$ cat src/rtl/cdc_handshake_tx.sv
// -----------------------------------------------------------------------------
// cdc_handshake_tx
//
// Source-domain end of a 4-phase (return-to-zero) req/ack clock-domain
// crossing. A word is captured from a local valid/ready interface and held
// stable on ov_xdata while a registered request is raised toward the
// destination domain. The returning acknowledge is asynchronous to i_clk, so
// it passes through a flop chain before the control logic looks at it. The
// next word is accepted only once the acknowledge has returned low.
//
// Parameters:
//   p_WIDTH        width of the transferred data word
//   p_SYNC_STAGES  flops in the i_ack synchronizer (values below 2 use 2)
//   p_TIMEOUT      cycles to wait for the synchronized ack after req rises;
//                  0 disables the timeout
//
// Ports:
//   i_clk      source-domain clock
//   i_rst_n    asynchronous active-low reset (release synchronous to i_clk)
//   i_valid    local request to send iv_data
//   iv_data    word to send, sampled only on accept
//   o_ready    block can accept a word this cycle
//   ov_xdata   crossing data bus, changes only on accept
//   o_req      crossing request, registered and glitch-free
//   i_ack      crossing acknowledge from the destination domain (async)
//   o_done     one-cycle pulse: ack was seen high and then low
//   o_timeout  one-cycle pulse: ack not seen within p_TIMEOUT cycles
// -----------------------------------------------------------------------------
module cdc_handshake_tx #(
    parameter int p_WIDTH       = 8,
    parameter int p_SYNC_STAGES = 2,
    parameter int p_TIMEOUT     = 0
) (
    input  logic               i_clk,
    input  logic               i_rst_n,
    input  logic               i_valid,
    input  logic [p_WIDTH-1:0] iv_data,
    output logic               o_ready,
    output logic [p_WIDTH-1:0] ov_xdata,
    output logic               o_req,
    input  logic               i_ack,
    output logic               o_done,
    output logic               o_timeout
);

    // A single flop cannot resolve metastability, so the chain never gets
    // shorter than two stages even if a smaller value is passed in.
    localparam int LP_STAGES = (p_SYNC_STAGES < 2) ? 2 : p_SYNC_STAGES;

    // The wait counter only has to reach p_TIMEOUT-1; it is cleared whenever
    // the request phase ends, so it can never wrap while it matters.
    localparam int LP_CNT_W = (p_TIMEOUT > 1) ? $clog2(p_TIMEOUT) : 1;
    localparam logic [LP_CNT_W-1:0] LP_CNT_LAST =
        LP_CNT_W'((p_TIMEOUT > 0) ? (p_TIMEOUT - 1) : 0);

    typedef enum logic [1:0] {
        ST_IDLE     = 2'd0,
        ST_REQ_HIGH = 2'd1,
        ST_REQ_LOW  = 2'd2
    } state_t;

    state_t                r_state;
    logic [LP_STAGES-1:0]  r_ackSync;
    logic [LP_CNT_W-1:0]   r_waitCnt;
    logic                  r_timedOut;

    logic                  w_ackS;
    logic                  w_accept;
    logic                  w_timeoutHit;

    // Acknowledge synchronizer. i_ack enters at bit 0 and the control logic
    // only ever looks at the last stage; the raw input is never used
    // combinationally anywhere else.
    always_ff @(posedge i_clk or negedge i_rst_n) begin
        if (!i_rst_n) begin
            r_ackSync <= '0;
        end else begin
            r_ackSync <= {r_ackSync[LP_STAGES-2:0], i_ack};
        end
    end

    assign w_ackS = r_ackSync[LP_STAGES-1];

    // A stale ack left over from an aborted transfer (timeout or reset)
    // holds off the next accept until the destination has let go of it.
    assign o_ready  = (r_state == ST_IDLE) && !w_ackS;
    assign w_accept = i_valid && o_ready;

    assign w_timeoutHit = (p_TIMEOUT != 0) && (r_waitCnt == LP_CNT_LAST);

    // Handshake sequencer. All crossing outputs come straight from flops so
    // the destination never sees a glitch on o_req or ov_xdata. o_done and
    // o_timeout default low every cycle to make them single-cycle pulses.
    always_ff @(posedge i_clk or negedge i_rst_n) begin
        if (!i_rst_n) begin
            r_state    <= ST_IDLE;
            o_req      <= 1'b0;
            ov_xdata   <= '0;
            o_done     <= 1'b0;
            o_timeout  <= 1'b0;
            r_waitCnt  <= '0;
            r_timedOut <= 1'b0;
        end else begin
            o_done    <= 1'b0;
            o_timeout <= 1'b0;
            case (r_state)
                ST_IDLE: begin
                    if (w_accept) begin
                        ov_xdata   <= iv_data;
                        o_req      <= 1'b1;
                        r_waitCnt  <= '0;
                        r_timedOut <= 1'b0;
                        r_state    <= ST_REQ_HIGH;
                    end
                end

                // Ack is checked before the timeout so that an ack arriving
                // on the very last allowed cycle still counts as success.
                ST_REQ_HIGH: begin
                    if (w_ackS) begin
                        o_req     <= 1'b0;
                        r_waitCnt <= '0;
                        r_state   <= ST_REQ_LOW;
                    end else if (w_timeoutHit) begin
                        o_req      <= 1'b0;
                        o_timeout  <= 1'b1;
                        r_timedOut <= 1'b1;
                        r_waitCnt  <= '0;
                        r_state    <= ST_REQ_LOW;
                    end else if (p_TIMEOUT != 0) begin
                        r_waitCnt <= r_waitCnt + LP_CNT_W'(1);
                    end
                end

                // Return-to-zero phase has no timeout: the responder is
                // expected to follow req down eventually. A transfer that
                // timed out finishes silently instead of reporting done.
                ST_REQ_LOW: begin
                    if (!w_ackS) begin
                        o_done  <= !r_timedOut;
                        r_state <= ST_IDLE;
                    end
                end

                default: begin
                    o_req   <= 1'b0;
                    r_state <= ST_IDLE;
                end
            endcase
        end
    end

endmodule

$ cat config.mk
export PLATFORM = asap7
export DESIGN_NAME = cdc_handshake_tx
export DESIGN_NICKNAME = d
export VERILOG_FILES = /design/src/rtl/cdc_handshake_tx.sv
export SDC_FILE = /design/constraint.sdc
export NUM_CORES = 1
export LEC_CHECK = 0
export BUFFER_PORTS_ARGS = -buffer_cell BUFx2_ASAP7_75t_R
export CAP_MARGIN = 0
export CORE_UTILIZATION = 52
export CORNER = TC
export DETAILED_ROUTE_END_ITERATION = 8
export PLACE_DENSITY = 0.94
export SKIP_LAST_GASP = 1
export SLEW_MARGIN = 20
export SYNTH_ARGS = -nofsm -noshare
export SYNTH_HDL_FRONTEND = slang
export SYNTH_SLANG_ARGS = --single-unit
export TNS_END_PERCENT = 20
$ cat constraint.sdc
# times in ps, capacitances in fF
create_clock -name i_clk -period 570 [get_ports i_clk]
set_input_delay 114 -clock i_clk [delete_from_list [all_inputs] [get_ports i_clk]]
set_output_delay 114 -clock i_clk [all_outputs]
set_load 10 [all_outputs]
==> metrics.txt, run 1 <==
CP startpoint kind=register; Buf/Inv on CP=1; CTS Buffer Depth=2; Tcrit/Tclk final=0.535; worst-path cell chain=AND3x1 > BUFx2; delay-heaviest family, CP=flip-flops; hold endpoint=r_ackSync[1]; commonest cells after routing, fill and taps aside=BUFx2 (25), DFFASRHQNx1 (14), TIEHIx1 (14); # port buffers=22; area delta synth->final=33.4%; Slew headroom=0.551; Cell variety after synth=14; leakage power=about 6.4 nW; Syn Inst Count=56; CP Capture Type=primary output; Final Max Tran Viols=0; top achievable clock speed=between 3000 and 4000 MHz; vias in the first global route=586; total wire length=~150 um; drt wl/cell=1.26 um; dpl ws=around 280 ps; CTS H-tree depth=1; Skew-Pair Late Insertion Delay=42 ps; commonest non-fill, non-tap cell in the layout=BUFx2; post-synthesis sequential area ratio=0.612; Final Hold Fails=0; WL M2=44 um; CTS clock-pin slew for the worst setup and hold paths=about 25 ps; Req. time, crit path=456 ps; first-pass GRT wire length=242 um; Initial Util=0.567; postcts setup bufs=0; CTS resizes=0; Pwr per Cell Area=8600 mW/mm^2; reg2reg start=r_ackSync[1]; Residual DRC=0; crit-path max cell delay=78 ps; largest net degree at the start of global routing=18; post-DP HPWL=122 um; max cap viols=0; Slew @ Worst Pin=144 ps; Die W=6.08 um; vias per std cell=4.89; DR WL M3=78 um; GR Overflow Total=0; FF-to-FF path depth=3; # diodes=0; setup TNS=0 ps; Setup Skew=3.23 ps; CTS tree=done; #FFs+latches synth=14; Slowest cell on crit path=DFFASRHQNx1; yosys warns=1; worst min-delay path class=register to register; Mapped Area=8.68 um^2; layout cell share with drive strength beyond 1=0.315; CP Class=register to primary output; Worst EP arrival=approximately 190 ps; DR WL M4=19 um; Final min period=305 ps; post-cts hold buffer count=0; DRT antenna net count=0; die footprint=37.0 um^2; Peak supply drop=2370 uV; drt pass-1 iters=1; final setup margin=265 ps; CTS buffer count=3; First DRT Iteration DRCs=0; hold-critical path depth=1; Core Area=15.3 um^2; syn_area_per_cell=0.155 um^2; outcome=completed; RR Endpoint=ov_xdata[6]; GPL Wtd Cong=approximately 0.52; via count of the routed design=~590; hold path start=r_ackSync[0]; Root Driver=BUFx2; overall routing resource usage=0.0550; die span in y=6.08 um; CP max FO=6; clock sink total=14; unrepaired setup endpoints after global routing=false; Final nets=105; FP Rows=14; num ports=24; R2R Setup Slk=331 ps; setup violators final=0
power breakdown:
group,switching [mW],leakage [nW],internal (mW)
Combinational,0.0297,3.63,0.0130
Clock,0.00919,0.443,0.0112
Sequential,0.00480,2.37,0.0316
Total,0.0437,6.44,0.0559
stage by stage:
| stage | utilization | instance area, um^2 | power [mW] | hold WS [ps] | std cells |
|---|---|---|---|---|---|
| 2_1_floorplan | - | 9.24 | 0.0716 | 46.6 | 69 |
| 3_3_place_gp | 0.730 | 11.2 | 0.0792 | 47.1 | 116 |
| 3_5_place_dp | 0.730 | 11.2 | 0.0799 | 48.0 | 116 |
| 4_1_cts | 0.756 | 11.6 | 0.100 | 46.8 | 120 |
| 5_1_grt | 0.756 | 11.6 | 0.103 | 48.3 | 120 |
| 6_report | 0.756 | 11.6 | 0.0995 | 46.9 | 120 |
sequential cells by signal (all words and copies together) (netlist names):
signal,count
o_req,1
ov_xdata,8
r_ackSync,2
r_state,2
o_done,1
worst max path at each step:
stage | end | startpoint | cells after the start
2_1_floorplan | o_ready | r_state[1] | 1
4_1_cts | o_ready | r_state[1] | 2
6_report | o_ready | r_state[1] | 2
3_5_place_dp | ov_xdata[6] | i_valid | 3
5_1_grt | o_ready | r_state[1] | 2
3_3_place_gp | ov_xdata[6] | i_valid | 3
Yosys cell counts (all sizes together):
master,count,area share
NOR2,9,0.091
AND3,2,0.020
AO21,10,0.10
OA211,1,0.013
TIEHI,1,0.0050
INV,13,0.066
BUF,3,0.055
XNOR2,1,0.018
DFFASRHQN,14,0.61
AND4,1,0.012
TIELO,1,0.0050
layout make-up:
class | count | area (um^2)
Timing Repair Buffer | 22 | 1.60
Sequential cell | 14 | 5.31
Multi-Input combinational cell | 24 | 2.23
Tap cell | 28 | 0.816
Clock buffer | 4 | 0.394
Fill cell | 94 | 3.73
Tie cell | 15 | 0.656
Inverter | 13 | 0.569
cells by family after synthesis:
kind of cell           Yosys count  synth area share
flip-flops                      14             0.612
XOR/XNOR                         1            0.0185
AO/OA/AOI/OAI                   11             0.116
buffers and inverters           16             0.121
other                            2            0.0101
AND/OR/NAND/NOR                 12             0.123
layer usage:
layer / GRT usage / vias to the layer above / part of all wire
M6: 0 / 0 / 0
M3: 0.109 / 46 / 0.52
M2: 0.0981 / 306 / 0.29
M5: 0.0352 / 0 / 0.060
M4: 0.0307 / 13 / 0.13
M1: - / 222 / -
M7: 0 / - / 0
(Power assumes the default switching activity.)
==> inputs of run 2 (changes only) <==
--- a/config.mk
+++ b/config.mk
@@ -7,10 +7,10 @@
 export LEC_CHECK = 0
 export BUFFER_PORTS_ARGS = -buffer_cell BUFx2_ASAP7_75t_R
 export CAP_MARGIN = 0
-export CORE_UTILIZATION = 52
+export CORE_UTILIZATION = 44
 export CORNER = TC
 export DETAILED_ROUTE_END_ITERATION = 8
-export PLACE_DENSITY = 0.94
+export PLACE_DENSITY = 0.86
 export SKIP_LAST_GASP = 1
 export SLEW_MARGIN = 20
 export SYNTH_ARGS = -nofsm -noshare
==> constraint.sdc (replaced) <==
# times in ps, capacitances in fF
create_clock -name i_clk -period 250 [get_ports i_clk]
set_input_delay 50 -clock i_clk [delete_from_list [all_inputs] [get_ports i_clk]]
set_output_delay 50 -clock i_clk [all_outputs]
set_load 10 [all_outputs]
==> run 2 against run 1 <==
Die area up 12%; cell count rose by 3.3%; critical path depth is the same; sequential share of layout area shrank 0.12 points.
==> metrics.txt, run 2 (same netlist as run 1, synthesis figures left out) <==
reg2reg start=r_state[0]; FP Rows=16; setup TNS=0 ps; CP Class=register to primary output; Skew-Pair Late Insertion Delay=40 ps; dpl ws=51.0 ps; Final nets=around 110; post-cts hold buffer count=0; final core utilization=0.614; area delta synth->final=33.8%; unrepaired setup endpoints after global routing=false; vias in the first global route=between 500 and 600; Post-DP Area=11.4 um^2; Slew headroom=0.809; Int Power=approximately 0.11 mW; Top reg by flops=ov_xdata; via count of the routed design=574; layout cell share with drive strength beyond 1=0.315; post-DP HPWL=113 um; CTS clock-pin slew for the worst setup and hold paths=approximately 23 ps; # port buffers=22; Root Driver=BUFx2; Die W=6.44 um; Initial Util=0.459; GR Overflow Total=0; Worst EP arrival=189 ps; Fin Hold WS=7.96 ps; combinational share of power=0.461; CP Capture Type=primary output; drt wl/cell=1.16 um; CTS buffer count=3; Req. time, crit path=around 200 ps; final std cells w/o fill=124; Net Sw Frac=0.460; drt pass-1 iters=2; power consumption=0.212 mW; Core Area=18.9 um^2; # diodes=0; CTS H-tree depth=1; first-pass GRT wire length=252 um; CP Launch Point=r_state[1]; num ports=24; setup violators final=0; vias per std cell=4.63; largest registers=ov_xdata (8), r_ackSync (2), r_state (2); Finished Cell Area=roughly 12 um^2; Residual DRC=0; max cap viols=0; max reg flops=8; First DRT Iteration DRCs=15; Final Max Tran Viols=0; RR Endpoint=ov_xdata[6]; CTS Buffer Depth=2; Final min period=239 ps; CTS tree=done; FF-to-FF path depth=4; commonest cells after routing, fill and taps aside=BUFx2 (25), DFFASRHQNx1 (14), TIEHIx1 (14); Filler cells=111; die footprint=41.5 um^2; leakage power=6.35 nW; die span in y=6.44 um; GPL Wtd Cong=0.505; Peak supply drop=5140 uV; proportion of power drawn by the clock network=0.150; CTS resizes=0; worst min-delay path class=input port to asynchronous set/reset pin; Sequential Power Share=0.389; Slew @ Worst Pin=61.0 ps; CP endpoint=o_ready; Tcrit/Tclk final=0.955; total wire length=144 um; outcome=completed; R2R Setup Slk=50 ps; DP Cell Count=approximately 120; Pwr per Cell Area=about 18,000 mW/mm^2; overall routing resource usage=0.0487; postcts setup bufs=0; clock sink total=14; Sw Pwr=0.0975 mW; DRT antenna net count=0; CP startpoint kind=register; top achievable clock speed=4190 MHz; CP max FO=6; largest net degree at the start of global routing=18; Setup Skew=between 1.5 and 2 ps; commonest non-fill, non-tap cell in the layout=BUFx2; Final Hold Fails=0; final setup margin=approximately 11 ps
[run 2: cell count changes in the layout (fill, tap and decap cells not counted)]
cell	change
BUFx3	+1
BUFx8	-1
[run 2: metal layers]
| layer | vias up | wire length (um) | global-route usage |
|---|---|---|---|
| M2 | 290 | 53 | 0.109 |
| M1 | 223 | - | - |
| M4 | 12 | 17 | 0.0263 |
| M7 | - | 0 | 0 |
| M3 | 49 | 65 | 0.0842 |
| M5 | 0 | 7 | 0.0238 |
| M6 | 0 | 0 | 0 |
[run 2: area by class of cell]
type	count	area (um^2)	share of cell area
multi-input combinational	24	2.23	0.192
sequential	14	5.31	0.457
tap	32	0.933	0.0804
inverter	13	0.569	0.0490
timing repair buffer	23	1.69	0.146
tie	15	0.656	0.0565
clock buffer	3	0.219	0.0188
[run 2: power groups by stage]
stage	sequential, mW	combinational [mW]	clock, mW
floorplan	0.0829	0.0803	0
global route	0.0834	0.101	0.0340
detailed placement	0.0841	0.0981	0
finish	0.0826	0.0978	0.0319
global placement	0.0839	0.0973	0
CTS	0.0827	0.0984	0.0321
[run 2: worst min-delay path by stage]
stage / startpoint / end / slack (ps) / depth (start not counted)
floorplan: i_rst_n / o_done / 29 / 0
global placement: r_ackSync[0] / r_ackSync[1] / 47 / 1
detailed placement: r_ackSync[0] / r_ackSync[1] / 51 / 1
CTS: i_ack / r_ackSync[0] / 7 / 1
global route: i_ack / r_ackSync[0] / 6 / 1
finish: i_rst_n / r_state[1] / 8 / 1
[run 2: critical path, cell delays in order (launching register included)]
cell and delay [ps]:
DFFASRHQNx1 77, AND3x1 32, BUFx2 37
==> inputs of run 3 (changes only) <==
--- a/config.mk
+++ b/config.mk
@@ -7,10 +7,13 @@
 export LEC_CHECK = 0
 export BUFFER_PORTS_ARGS = -buffer_cell BUFx2_ASAP7_75t_R
 export CAP_MARGIN = 0
-export CORE_UTILIZATION = 44
+export CELL_PAD_IN_SITES_DETAIL_PLACEMENT = 0
+export CELL_PAD_IN_SITES_GLOBAL_PLACEMENT = 2
+export CORE_UTILIZATION = 29
 export CORNER = TC
+export CTS_BUF_LIST = BUFx8_ASAP7_75t_R
 export DETAILED_ROUTE_END_ITERATION = 8
-export PLACE_DENSITY = 0.86
+export PLACE_DENSITY = 0.87
 export SKIP_LAST_GASP = 1
 export SLEW_MARGIN = 20
 export SYNTH_ARGS = -nofsm -noshare
==> run 3 against run 2 <==
Design area is 5.7% higher; critical path type unchanged; clock skew is 0.60 ps lower; highest routed layer unchanged; critical path depth stayed put; die area is 35% higher; utilization is 17 points lower; combinational power is 0.5% lower.
==> metrics.txt, run 3 (same netlist as run 1, synthesis figures left out) <==
Post-DP Area=11.6 um^2; post-cts hold buffer count=0; Worst EP arrival=about 190 ps; Die W=~7.5 um; commonest cells after routing, fill and taps aside=BUFx2 (22), DFFASRHQNx1 (14), TIEHIx1 (14); total wire length=139 um; layout cell share with drive strength beyond 1=0.323; CTS resizes=0; drt wl/cell=about 1.1 um; Slowest cell on crit path=DFFASRHQNx1; largest registers=ov_xdata (8), r_ackSync (2), r_state (2); postcts setup bufs=0; CTS H-tree depth=1; CTS buffer count=3; max cap viols=0; worst-path cell chain=AND3x1 > BUFx2; power consumption=0.256 mW; final std cells w/o fill=131; CP startpoint kind=register; Initial Util=0.313; dpl ws=approximately 53 ps; setup violators final=0; Top reg by flops=ov_xdata; post-DP HPWL=107 um; num ports=24; Final nets=106; DP Cell Count=between 100 and 150; # port buffers=22; area delta synth->final=41.3%; CTS tree=done; # diodes=0; GPL Wtd Cong=0.485; crit-path max cell delay=74 ps; CTS clock-pin slew for the worst setup and hold paths=12 ps; Root Driver=BUFx8; via count of the routed design=562; overall routing resource usage=0.0323; outcome=completed; Slew headroom=0.806; final core utilization=0.443; Peak supply drop=8500 uV; top achievable clock speed=4210 MHz; FP Rows=19; leakage power=7.10 nW; CP Class=register to primary output; Skew-Pair Late Insertion Delay=43 ps; Final Max Tran Viols=0; CP Capture Type=primary output; CTS Buffer Depth=2; Tcrit/Tclk final=0.949; Req. time, crit path=200 ps; setup TNS=0 ps; drt pass-1 iters=2; max reg flops=8; commonest non-fill, non-tap cell in the layout=BUFx2; GR Overflow Total=0; clock sink total=14; Residual DRC=0; vias per std cell=4.29; Final Hold Fails=0; final setup margin=about 13 ps; worst min-delay path class=input port to register; DRT antenna net count=0; Final min period=237 ps; unrepaired setup endpoints after global routing=false; Core Area=27.7 um^2; first-pass GRT wire length=225 um; die span in y=7.47 um; Finished Cell Area=roughly 12 um^2; largest net degree at the start of global routing=18; die footprint=between 50 and 60 um^2; Pwr per Cell Area=20,900 mW/mm^2; Setup Skew=1.18 ps; CP max FO=6; Fin Hold WS=around 8.6 ps; Slew @ Worst Pin=61.9 ps; First DRT Iteration DRCs=14; vias in the first global route=530
## run 3: cell types whose count changed in the layout (fill, tap and decap cells not counted)
cell	change
BUFx2	-3
BUFx8	+4
## run 3: final cells by class
| class | count | area, um^2 |
|---|---|---|
| tie cells | 15 | 0.656 |
| fillers | 162 | 15.4 |
| multi-input cells | 24 | 2.23 |
| inverters | 13 | 0.569 |
| well taps | 38 | 1.11 |
| clock buffers | 4 | 0.700 |
| flip-flops and latches | 14 | 5.31 |
| repair buffers | 23 | 1.69 |
## run 3: path summary, 6_finish.rpt
check	start	end	slack [ps]	cells past startpoint
max in group asynchronous	i_rst_n	ov_xdata[1]	224	1
worst max-delay path	r_state[0]	o_ready	13	2
min in group asynchronous	i_rst_n	r_ackSync[0]	11	1
worst min-delay path	i_ack	r_ackSync[0]	9	1
worst max register to register	r_state[0]	ov_xdata[6]	50	4
worst min register to register	r_ackSync[0]	r_ackSync[1]	47	1
## run 3: power by group
group          switching, mW  total (mW)  internal, mW
clock                 0.0221      0.0760        0.0540
combinational         0.0672      0.0973        0.0301
sequential            0.0104      0.0830        0.0727
total                 0.0996       0.256         0.157
## run 3: worst max-delay path: cells and delay by family (launching register included)
kind	cells	cell delay, ps
simple gates	1	31
buf+inv	1	37
flops	1	74
## run 3: metal layers
| layer | up-vias | track usage | wire (um) |
|---|---|---|---|
| M1 | 224 | - | - |
| M5 | 0 | 0.0192 | 7 |
| M4 | 8 | 0.0232 | 16 |
| M6 | 0 | 0 | 0 |
| M2 | 304 | 0.0709 | 60 |
| M7 | - | 0 | 0 |
| M3 | 26 | 0.0492 | 55 |
